==> src/rtl/seq_mul_acc.sv <==
`default_nettype none
// ============================================================================
// Module   : seq_mul_acc
// Purpose  : Sequential shift-add multiplier with an accumulating register.
//            One multiplier bit is consumed per clock, so an operation takes
//            WIDTH cycles in RUN followed by a one-cycle DONE state. The
//            completed product can optionally be added into a wide
//            accumulator that carries a sticky overflow flag.
// Ports    : clk        - clock, all state changes on the rising edge
//            reset      - synchronous active-high reset
//            start      - operation request, honoured only in IDLE
//            sign_mode  - 1 = two's-complement operands, 0 = unsigned
//            acc_en     - 1 = add the product into the accumulator
//            acc_clr    - synchronous accumulator / overflow clear
//            a, b       - WIDTH-bit operands (multiplicand, multiplier)
//            busy       - high while the multiply is running
//            done       - one-cycle completion pulse
//            product    - last completed 2*WIDTH-bit product
//            acc        - (2*WIDTH+GUARD)-bit accumulator
//            ovf        - sticky accumulator overflow flag
// Revision : 1.0 - initial release
// ============================================================================
module seq_mul_acc #(
    parameter int WIDTH = 8,
    parameter int GUARD = 4
) (
    input  logic                       clk,
    input  logic                       reset,
    input  logic                       start,
    input  logic                       sign_mode,
    input  logic                       acc_en,
    input  logic                       acc_clr,
    input  logic [WIDTH-1:0]           a,
    input  logic [WIDTH-1:0]           b,
    output logic                       busy,
    output logic                       done,
    output logic [2*WIDTH-1:0]         product,
    output logic [2*WIDTH+GUARD-1:0]   acc,
    output logic                       ovf
);

    localparam int c_PROD_W = 2 * WIDTH;
    localparam int c_ACC_W  = 2 * WIDTH + GUARD;
    localparam int c_CNT_W  = $clog2(WIDTH);
    localparam logic [c_CNT_W-1:0] c_LAST = c_CNT_W'(WIDTH - 1);

    typedef enum logic [1:0] {
        S_IDLE = 2'd0,
        S_RUN  = 2'd1,
        S_DONE = 2'd2
    } state_t;

    state_t                r_state;
    state_t                w_state_next;

    logic [c_PROD_W-1:0]   r_mcand;     // multiplicand, extended and shifted left each step
    logic [WIDTH-1:0]      r_mplier;    // multiplier, shifted right each step
    logic [c_PROD_W-1:0]   r_part;      // running partial product
    logic [c_CNT_W-1:0]    r_cnt;       // index of the multiplier bit being processed
    logic                  r_sign;
    logic                  r_acc_en;

    logic                  w_last;
    logic [c_PROD_W-1:0]   w_addend;
    logic [c_PROD_W-1:0]   w_part_next;
    logic [c_ACC_W-1:0]    w_prod_ext;
    logic [c_ACC_W:0]      w_sum;
    logic                  w_ovf_cond;
    logic                  w_acc_upd;

    // ------------------------------------------------------------------------
    // State machine
    // ------------------------------------------------------------------------
    always_ff @(posedge clk) begin
        if (reset) begin
            r_state <= S_IDLE;
        end else begin
            r_state <= w_state_next;
        end
    end

    always_comb begin
        w_state_next = r_state;
        case (r_state)
            S_IDLE:  if (start) w_state_next = S_RUN;
            S_RUN:   if (w_last) w_state_next = S_DONE;
            S_DONE:  w_state_next = S_IDLE;
            default: w_state_next = S_IDLE;
        endcase
    end

    // ------------------------------------------------------------------------
    // Multiply datapath
    // ------------------------------------------------------------------------
    assign w_last   = (r_state == S_RUN) && (r_cnt == c_LAST);
    assign w_addend = r_mplier[0] ? r_mcand : '0;

    // In signed mode the multiplier MSB carries weight -2^(WIDTH-1), so its
    // partial product is subtracted rather than added. Together with the
    // sign-extended multiplicand this yields the exact two's-complement
    // product modulo 2^(2*WIDTH).
    assign w_part_next = (r_sign && w_last) ? (r_part - w_addend)
                                            : (r_part + w_addend);

    // ------------------------------------------------------------------------
    // Accumulate datapath
    // ------------------------------------------------------------------------
    assign w_prod_ext = {{GUARD{r_sign & w_part_next[c_PROD_W-1]}}, w_part_next};
    assign w_sum      = {1'b0, acc} + {1'b0, w_prod_ext};
    assign w_acc_upd  = w_last && r_acc_en;

    // Unsigned overflow is the carry out; signed overflow is two same-sign
    // operands producing a result of the opposite sign.
    assign w_ovf_cond = r_sign
        ? ((acc[c_ACC_W-1] == w_prod_ext[c_ACC_W-1]) &&
           (w_sum[c_ACC_W-1] != acc[c_ACC_W-1]))
        : w_sum[c_ACC_W];

    always_ff @(posedge clk) begin
        if (reset) begin
            r_mcand  <= '0;
            r_mplier <= '0;
            r_part   <= '0;
            r_cnt    <= '0;
            r_sign   <= 1'b0;
            r_acc_en <= 1'b0;
            product  <= '0;
            busy     <= 1'b0;
            done     <= 1'b0;
        end else begin
            busy <= (w_state_next == S_RUN);
            done <= (w_state_next == S_DONE);
            case (r_state)
                S_IDLE: begin
                    if (start) begin
                        r_mcand  <= {{WIDTH{sign_mode & a[WIDTH-1]}}, a};
                        r_mplier <= b;
                        r_part   <= '0;
                        r_cnt    <= '0;
                        r_sign   <= sign_mode;
                        r_acc_en <= acc_en;
                    end
                end
                S_RUN: begin
                    r_part   <= w_part_next;
                    r_mcand  <= r_mcand << 1;
                    r_mplier <= r_mplier >> 1;
                    r_cnt    <= r_cnt + 1'b1;
                    if (w_last) begin
                        product <= w_part_next;
                    end
                end
                default: ;
            endcase
        end
    end

    always_ff @(posedge clk) begin
        if (reset) begin
            acc <= '0;
            ovf <= 1'b0;
        end else if (w_acc_upd) begin
            if (acc_clr) begin
                // A clear coinciding with an update starts the sum afresh.
                acc <= w_prod_ext;
                ovf <= 1'b0;
            end else begin
                acc <= w_sum[c_ACC_W-1:0];
                if (w_ovf_cond) begin
                    ovf <= 1'b1;
                end
            end
        end else if (acc_clr) begin
            acc <= '0;
            ovf <= 1'b0;
        end
    end

endmodule
`default_nettype wire

==> config.mk <==
export PLATFORM = ihp-sg13g2
export DESIGN_NAME = seq_mul_acc
export DESIGN_NICKNAME = d
export VERILOG_FILES = /design/src/rtl/seq_mul_acc.sv
export SDC_FILE = /design/constraint.sdc
export NUM_CORES = 1
export LEC_CHECK = 0
export ABC_CLOCK_PERIOD_IN_PS = 5200
export BUFFER_PORTS_ARGS = -buffer_cell sg13g2_buf_2
export CAP_MARGIN = 20
export CORE_UTILIZATION = 50
export DETAILED_ROUTE_END_ITERATION = 6
export PLACE_DENSITY = 0.8
export SYNTH_ARGS = -nofsm -noshare
export SYNTH_HDL_FRONTEND = slang
export SYNTH_SLANG_ARGS = --single-unit
==> constraint.sdc <==
create_clock -name clk -period 5.2 [get_ports clk]
set_input_delay 0.26 -clock clk [delete_from_list [all_inputs] [get_ports clk]]
set_output_delay 0.26 -clock clk [all_outputs]
set_load 0.05 [all_outputs]
; Yosys cells after proc, flatten, opt, wreduce, memory -nomap -nowiden
; Index checks and enable logic that the tools add are counted.
[totals]
reg_bits = 86
output_inout_bits = 39
wordCells = 58
[classes]
n_addsub = 4
n_eq_ne = 7
muxes = 21
bitwise = 2
reduce_logical = 12
[op_table]
columns = operator, count
row1 = $mux W16, 4
row2 = $pmux W16 S2, 2
row3 = $mux W20, 3
row4 = $add A20 B20 Y21, 1
row5 = $add A16 B16 Y16, 1
row6 = $pmux W8 S2, 1
row7 = $sub A16 B16 Y16, 1
row8 = $mux W8, 1
row9 = $reduce_and A2 Y1, 4
row10 = $pmux W3 S2, 1
row11 = $reduce_bool A2 Y1, 3
row12 = $mux W1, 5
row13 = $eq A2 B1 Y1 const B, 2
row14 = $logic_and A1 B1 Y1, 4
row15 = $mux W2, 2
row16 = $pmux W2 S2, 1
row17 = $add A3 B1 Y3 const B, 1
row18 = $eq A3 B3 Y1 const B, 1
row19 = $mux W3, 1
row20 = $and A1 B1 Y1, 2
row21 = $eq A2 B2 Y1 const B, 1
row22 = $logic_not A2 Y1, 1
row23 = $ne A2 B2 Y1 const B, 1
row24 = $eq A1 B1 Y1, 1
row25 = $ne A1 B1 Y1, 1

; Logic depth before layout (Yosys ltp)
; Gate-level depths: netlist of the first run.
[logic_depth]
word_depth = 12
depth_mapped = 28
mapped_depth_nobuf = 19

; Least setup slack after synthesis of the first run
; Ideal clock, no wire load.
[synth_timing]
kind = reg-to-reg
startpoint = register busy (netlist name)
endpoint = register acc[18]
arrival_ns = 3.246
path_slack_ns = 1.828
stages_incl_launch_ff = 26
n_path_buf = 6
synth_period_minus_slack_ns = 3.372
cell_sequence = dfrbpq_1 > buf_8 > nand3b_1 > buf_4 > o21ai_1 > a21o_1 > mux2_1 > o21ai_1 > nand4_1 > a21o_1 > buf_2 > a221oi_1 > or3_1 > buf_4 > o21ai_1 > a221oi_1 > buf_2 > o21ai_1 > a22oi_1 > nand4_1 > a21oi_2 > o21ai_1 > buf_4 > a22oi_1 > mux2_1 > a21oi_1
[synth_rtl]
columns = element, line_no
row1 = to (signal assigned), 165  ; acc <= w_prod_ext;
row2 = to (signal assigned), 168  ; acc <= w_sum[c_ACC_W-1:0];
row3 = to (decl), 38  ; output logic [2*WIDTH+GUARD-1:0] acc,

; Final worst setup path of the first run
[layout_timing]
startpoint = register r_state[1]
endpoint = register acc[16]
[layout_between]
elab_chain_len = 8
word_cells_on_any_way = 10
cone_classes = 1 x add/sub / 1 x eq/ne / 3 x mux / 1 x bitwise / 4 x reduce/logical
[layout_lines]
columns = element, line_no
row1 = from (decl), 53  ; state_t r_state;
row2 = from (signal assigned), 78  ; r_state <= w_state_next;
row3 = $eq A2 B1 Y1 *, 95  ; assign w_last = (r_state == S_RUN) && (r_cnt == c_LAST);
row4 = $logic_and A1 B1 Y1 *, 95
row5 = $logic_and A1 B1 Y1, 102  ; assign w_part_next = (r_sign && w_last) ? (r_part - w_addend)
row6 = $mux W16, 102
row7 = $and A1 B1 Y1, 108  ; assign w_prod_ext = {{GUARD{r_sign & w_part_next[c_PROD_W-1]}}, w_part_next};
row8 = $add A20 B20 Y21, 109  ; assign w_sum = {1'b0, acc} + {1'b0, w_prod_ext};
row9 = $mux W20, 163  ; if (acc_clr) begin
row10 = $mux W20, 162  ; end else if (w_acc_upd) begin
; Mark *: on every way between the ends. The rest lies on a longest branch, timed or not.
; A chain may end at the register's enable or synchronous reset.

==> results of run 1 <==
placed cells by master, fill, tap and decap left out, types with 25 or more instances in the layout:
cell type	synthesis	routed
dfrbpq_1	84	84
a21o_1	25	25
nand3_1	37	37
nand2_1	109	109
nor3_1	29	29
o21ai_1	88	88
buf_2	12	60
a21oi_1	100	100
buf_1	62	78
tiehi	1	84
nor2_1	130	130
a22oi_1	53	53
inv_1	45	57
path summary, 6_finish.rpt:
path	depth (start not counted)	end
max	21	acc[16]
min	2	acc[19]
max reg2reg	21	acc[16]
min reg2reg	2	product[4]
stage by stage:
step | worst slack (ns) | power, mW | util [%] | hold WS (ns)
5_1_grt | 0.7608 | 2.071 | 57.74 | 0.09591
3_5_place_dp | 1.206 | 1.304 | 54.41 | 0.2936
6_report | 1.113 | 1.991 | 57.74 | 0.1162
2_1_floorplan | 1.828 | 1.242 | - | 0.2820
4_1_cts | 1.195 | 1.995 | 57.74 | 0.09539
3_3_place_gp | 1.334 | 1.294 | 54.41 | 0.2890
cell usage after synthesis:
cell type      number
tiehi               1
nand2_1           109
and3_1              8
a21oi_2             2
inv_1              45
nand3_1            37
nor4_1              6
nor3_1             29
buf_4              23
nor2b_1            15
and4_1              6
nand2b_2            1
a221oi_1           10
nor2_1            130
nor2_2              1
a21oi_1           100
dfrbpq_1           84
o21ai_1            88
a21o_1             25
a21o_2              1
nor4_2              2
a22oi_1            53
nand2_2             1
nand3b_1           10
xnor2_1            22
xor2_1              9
and2_1             17
or3_1               4
buf_8               3
buf_1              62
and2_2              1
nand2b_1           19
dlygate4sd1_1       1
and4_2              1
mux2_1             18
or4_1               5
nand4_1            15
or2_1              11
buf_2              12
where the power goes:
part | total (mW) | internal [mW] | switching (mW)
sequential | 0.917 | 0.903 | 0.0146
combinational | 0.391 | 0.144 | 0.247
clock | 0.683 | 0.467 | 0.216
routing by layer:
| layer | wire length, um | part of all wire, % | GRT usage, % | vias to the layer above |
|---|---|---|---|---|
| Metal4 | 1103 | 4.3 | 0.01186 | 0 |
| Metal5 | 0 | 0 | 0 | - |
| Metal2 | 13670 | 53 | 24.44 | 3131 |
| Metal1 | - | - | - | 3663 |
| Metal3 | 11030 | 43 | 14.15 | 208 |
kinds of logic (layout without fill, tap and decap cells):
group / after synthesis / after routing / synth area share, %
other cells: 1 / 84 / 0.05770
simple gates: 428 / 428 / 29.18
xor+xnor: 31 / 31 / 3.577
buf+inv: 146 / 212 / 9.722
flops: 84 / 84 / 32.71
mux: 18 / 18 / 2.596
compound gates: 279 / 279 / 22.15
state kept, by name, indices dropped and copies added, names as in the netlist:
signal and cells:
acc 20, product 16, r_mcand 16, r_part 16
r_mplier 8, r_cnt 3, busy 1, ovf 1
r_acc_en 1, r_sign 1, r_state 1
layout make-up:
cell class / count / area (sq um) / area share (%)
Clock buffer: 17 / 749.3 / 5.303
Clock inverter: 12 / 65.32 / 0.4623
Inverter: 45 / 244.9 / 1.733
Multi-Input combinational cell: 756 / 7236 / 51.21
Sequential cell: 84 / 4115 / 29.12
Tie cell: 84 / 609.6 / 4.314
Timing Repair Buffer: 138 / 1110 / 7.858
worst max-delay path, delay by kind of cell, from the launching register on:
family | cells | cell delay [ns]
AND/OR/NAND/NOR | 10 | 1.78
AO/OA/AOI/OAI | 7 | 1.11
buffers and inverters | 2 | 0.38
multiplexers | 2 | 0.47
flip-flops | 1 | 0.23
==> flow_metrics.py, run 1 <==
metrics = {
    "route": {
        "drtIter0Drc": 507,
        "postRouteAntennaNets": 0,
        "drc": 0,
        "route.vias.total": 7002,
        "wl_per_cell_um": 22.71,
        "viasPerCell": 6.164,
        "dr.pass1.iters": 4,
        "wl_um": 25800,
    },
    "worst_setup_path": {
        "arrival_ns": 4.27,
        "r2r-start": "r_state[1]",
        "slowest_stage": "nor4_2",
        "r2r_slack_ns": 1.11,
        "slowest_delay_ns": 0.39,
        "cp-end-kind": "flip-flop",
        "path_common_cell": "a22oi_1",
        "startpoint": "r_state[1]",
        "crit_type": "flip-flop to flip-flop",
        "worstPathMaxFanout": 8,
        "startpoint_type": "flip-flop",
        "crit_required_ns": 5.38,
        "cp_cell_sequence": "nand3b_1, nor2_2, buf_1, mux2_1, a22oi_1, and4_1, a22oi_1, a22oi_1, nand3_1, nand3_1, buf_1, nor4_1, or4_1, nor4_2, nand2_1, nand4_1, a21oi_2, o21ai_1, mux2_1, o21ai_1, a21oi_1",
    },
    "power_and_ir_drop": {
        "p_per_area_nw_per_um2": 140.9,
        "max-vdd-ir-drop_mv": 5.251,
        "p_leak_nw": 701.9,
    },
    "clocking": {
        "cts_tree": "done",
        "clock_path_buffers": 2,
        "clock_latency_ns": 0.30,
        "cts.clk_slew.worst_paths_ns": 0.03,
        "clock_sinks": 84,
        "ctsRootBufferMaster": "buf_8",
        "ctsResizeCount": 0,
        "hold_buffers": 0,
        "htreeDepth": 4,
        "cts_setup_buffers": 0,
        "numCtsBuffers": 17,
    },
    "timing": {
        "maxSlewHeadroom_pct": 80.73,
        "finalHoldViolCount": 0,
        "period_share_pct": 78.61,
        "tns_ns": 0,
        "rsz0062_at_grt": "no",
        "fmax_mhz": 244.7,
        "fin_skew_ns": 0.002233,
        "worst_pin_slew_ns": 0.4831,
        "min_period_ns": 4.087,
        "drv_slew": 0,
        "setup_viol": 0,
        "drv_fanout": 1,
    },
    "synth": {
        "yosysSeqAreaShare_pct": 32.71,
        "netlist.area_leader.share_pct": 32.71,
        "syn_inst": 987,
        "avgSynthCellArea_sq_um": 12.75,
        "ys_seq_elements": 84,
        "yosys_warnings": 1,
        "synth.area.top_cells": "dfrbpq_1 (33%), nor2_1 (7.5%), a21oi_1 (7.2%)",
        "synth.distinct_cells": 39,
        "synth_area_sq_um": 12580,
        "yosysTopAreaCell": "dfrbpq_1",
    },
    "global_routing": {
        "grt_usage_pct": 9.385,
        "grt_pass1_vias": 6687,
        "antenna_found_initial": 0,
        "grt_max_degree": 17,
        "grt_pass1_wl_um": 41500,
        "grt_overflow": 0,
    },
    "final_layout": {
        "area_growth_pct": 12.32,
        "fin_cells": 1136,
        "antennaDiodeCount": 0,
        "post_route_cells_drive_above_1_share_pct": 7.658,
        "fin_nets": 1148,
        "num-fill-cells": 1424,
        "final_cell_area_sq_um": 14130,
    },
    "outcome": {
        "status": "finished with violations",
        "violations": "max-fanout violations",
    },
    "placed_design": {
        "port_buffers": 60,
        "place.detailed.hpwl_um": 20180,
        "dpl_cell_area_sq_um": 13320,
        "place_inst": 1107,
        "gp_congestion": 0.5306,
    },
    "floorplanning": {
        "die_x_um": 193.6,
        "placementRows": 41,
        "initial_core_util_pct": 51.40,
        "fp.dieH_um": 193.6,
        "core_sq_um": 24470,
        "io_pins": 61,
        "tap_cells": 0,
        "dieArea_sq_um": 37490,
    },
    "job": {
        "maxCapViolations": 0,
    },
    "hold_path": {
        "worstHoldStart": "reset",
        "hold_path.class": "input port to flip-flop",
    },
}
(Power assumes the default switching activity.)
==> inputs of run 2 (changes only) <==
--- a/config.mk
+++ b/config.mk
@@ -5,12 +5,12 @@
 export SDC_FILE = /design/constraint.sdc
 export NUM_CORES = 1
 export LEC_CHECK = 0
-export ABC_CLOCK_PERIOD_IN_PS = 5200
+export ABC_CLOCK_PERIOD_IN_PS = 3400
 export BUFFER_PORTS_ARGS = -buffer_cell sg13g2_buf_2
 export CAP_MARGIN = 20
 export CORE_UTILIZATION = 50
 export DETAILED_ROUTE_END_ITERATION = 6
-export PLACE_DENSITY = 0.8
+export PLACE_DENSITY = 0.83
 export SYNTH_ARGS = -nofsm -noshare
 export SYNTH_HDL_FRONTEND = slang
 export SYNTH_SLANG_ARGS = --single-unit
==> constraint.sdc (replaced) <==
create_clock -name clk -period 3.4 [get_ports clk]
set_input_delay 0.17 -clock clk [delete_from_list [all_inputs] [get_ports clk]]
set_output_delay 0.17 -clock clk [all_outputs]
set_load 0.05 [all_outputs]
==> flow_metrics.py, run 2 (synthesis results as in run 1) <==
metrics = {
    "outcome": {
        "status": "finished with violations",
        "violations": "max-fanout violations",
    },
    "power_and_ir_drop": {
        "pwr-share-seq_pct": 45.2,
        "power.switching_mw": 0.7541,
        "max-vdd-ir-drop_mv": 5.610,
        "clock_power_share_pct": 33.6,
        "p_leak_nw": 674.7,
        "switching_share_pct": 24.27,
        "internal_power_mw": 2.352,
        "power_mw": 3.107,
        "comb_power_share_pct": 21.2,
        "p_per_area_nw_per_um2": 210.7,
    },
    "clocking": {
        "clock_path_buffers": 2,
        "clock_sinks": 84,
        "ctsRootBufferMaster": "buf_8",
        "numCtsBuffers": 17,
        "cts_tree": "done",
        "htreeDepth": 4,
        "cts.clk_slew.worst_paths_ns": 0.03,
        "clock_latency_ns": 0.30,
    },
    "timing": {
        "layout_setup_ws_ns": 0.01150,
        "setup_viol": 0,
        "fmax_mhz": 295.1,
        "period_share_pct": 99.66,
        "drv_fanout": 1,
        "finalHoldViolCount": 0,
        "drv_slew": 0,
        "rsz0062_at_grt": "yes",
        "worst_pin_slew_ns": 0.3700,
        "maxSlewHeadroom_pct": 85.25,
        "min_period_ns": 3.388,
        "fin_skew_ns": 0.006850,
    },
    "worst_setup_path": {
        "startpoint": "r_sign",
        "crit_required_ns": 3.57,
        "worst-path-stages": 24,
        "crit_path_end": "acc[19]",
        "crit_type": "flip-flop to flip-flop",
        "reg2reg_to": "acc[19]",
        "r2r_cells": 24,
        "critical-path-top-delay-family": "compound AO/OA/AOI/OAI gates",
        "startpoint_type": "flip-flop",
        "r2r_slack_ns": 0.01,
        "cp.buffers_inverters": 5,
        "r2r-start": "r_sign",
        "worstPathMaxFanout": 6,
        "cp-end-kind": "flip-flop",
        "arrival_ns": 3.56,
        "cp_cell_sequence": "nand3b_1, buf_2, o21ai_1, xor2_1, buf_2, nor3_1, a221oi_1, and4_1, nand3_1, a221oi_1, or3_1, o21ai_1, a221oi_1, o21ai_1, a22oi_1, nand4_1, buf_2, a21oi_2, o21ai_1, buf_2, buf_2, a22oi_1, o21ai_1, a21oi_1",
        "slowest_delay_ns": 0.24,
        "slowest_stage": "a221oi_1",
    },
    "final_layout": {
        "top_register": "acc",
        "fin_cells": 1206,
        "final_common_cell": "nor2_1",
        "area_growth_pct": 17.22,
        "antennaDiodeCount": 0,
        "largest_reg_flops": 20,
        "fin_nets": 1218,
        "final_cell_area_sq_um": 14750,
        "layout_common_cells": "nor2_1 (129), buf_1 (128), nand2_1 (109)",
        "final_core_util_pct": 60.26,
        "post_route_cells_drive_above_1_share_pct": 10.28,
    },
    "global_routing": {
        "grt_overflow": 0,
        "grt_max_degree": 17,
        "grt_pass1_wl_um": 41540,
        "grt_usage_pct": 9.283,
        "antenna_found_initial": 0,
        "grt_pass1_vias": 6735,
    },
    "placed_design": {
        "gp_congestion": 0.5350,
        "place_inst": 1135,
        "dp_slack_ns": -0.06278,
        "port_buffers": 60,
        "place.detailed.hpwl_um": 20420,
        "dpl_cell_area_sq_um": 13530,
    },
    "route": {
        "drtIter0Drc": 459,
        "wirelength_metal2_um": 14230,
        "wl_per_cell_um": 21.91,
        "dr.pass1.iters": 5,
        "metal3WireLength_um": 10520,
        "routed-wl-metal4_um": 1614,
        "route.vias.total": 7319,
        "wl_um": 26430,
        "postRouteAntennaNets": 0,
        "viasPerCell": 6.069,
        "highest_layer": "Metal5",
        "drc": 0,
    },
    "floorplanning": {
        "placementRows": 41,
        "io_pins": 61,
        "tap_cells": 0,
        "dieArea_sq_um": 37490,
        "die_x_um": 193.6,
        "initial_core_util_pct": 51.40,
        "core_sq_um": 24470,
        "fp.dieH_um": 193.6,
    },
    "job": {
        "maxCapViolations": 0,
    },
    "hold_path": {
        "hold_path.class": "input port to flip-flop",
    },
}
-- run 2: changes by cell type in the layout (fill, tap and decap cells not counted), moves of 6 or more --
| cell | previous run | this run |
|---|---|---|
| buf_1 | 78 | 128 |
| dfrbpq_1 | 84 | 78 |
| dfrbpq_2 | 0 | 6 |
| buf_2 | 60 | 78 |
-- run 2: worst reg2reg max path, delay by kind of cell (launching register included) --
family | cells | stage delay [ns]
AOI/OAI and AO/OA | 12 | 1.50
and+or+nand+nor | 6 | 0.73
xor gates and xnor gates | 1 | 0.21
DFF | 1 | 0.20
buffers and inverters | 5 | 0.60
-- run 2: worst min-delay path by stage --
stage | end | cells after the start | start | slack (ns)
floorplan | r_acc_en | 2 | acc_en | 0.28
global placement | product[2] | 2 | product[2] | 0.29
detailed placement | product[6] | 2 | product[6] | 0.29
CTS | r_acc_en | 3 | acc_en | 0.04
global route | r_acc_en | 3 | acc_en | 0.04
finish | r_acc_en | 3 | acc_en | 0.04
-- run 2: per-stage QoR --
step           hold slack, ns   TNS, ns
6_report              0.04185         0
2_1_floorplan          0.2758         0
5_1_grt               0.04272    -1.002
3_5_place_dp           0.2933  -0.07931
4_1_cts               0.03854         0
3_3_place_gp           0.2875         0
-- run 2: layout make-up --
| type | count | area [sq um] |
|---|---|---|
| multi-input combinational | 756 | 7287 |
| inverter | 45 | 244.9 |
| fill | 1370 | 9727 |
| timing repair buffer | 208 | 1666 |
| clock inverter | 12 | 65.32 |
| tie | 84 | 609.6 |
| sequential | 84 | 4126 |
| clock buffer | 17 | 749.3 |
-- run 2: power groups by stage --
stage | Sequential (mW) | Combinational [mW] | Clock, mW
after floorplan | 1.40 | 0.496 | 0
after global placement | 1.41 | 0.599 | 0
after detailed placement | 1.42 | 0.616 | 0
after CTS | 1.40 | 0.619 | 1.06
after global routing | 1.41 | 0.734 | 1.10
final | 1.40 | 0.660 | 1.04
-- run 2: timing repair --
| item | in CTS | in global routing |
|---|---|---|
| setup buffers | 2 | 40 |
| pin swaps | 2 | 38 |
| setup endpoints to repair | 2 | 8 |
| resized for setup | 0 | 29 |
| hold buffers | 0 | 0 |
-- run 2: metal layers --
metal / vias to the layer above / global-route usage [%]
Metal1: 3805 / -
Metal3: 281 / 13.74
Metal2: 3222 / 24.50
Metal5: - / 0
Metal4: 11 / 0
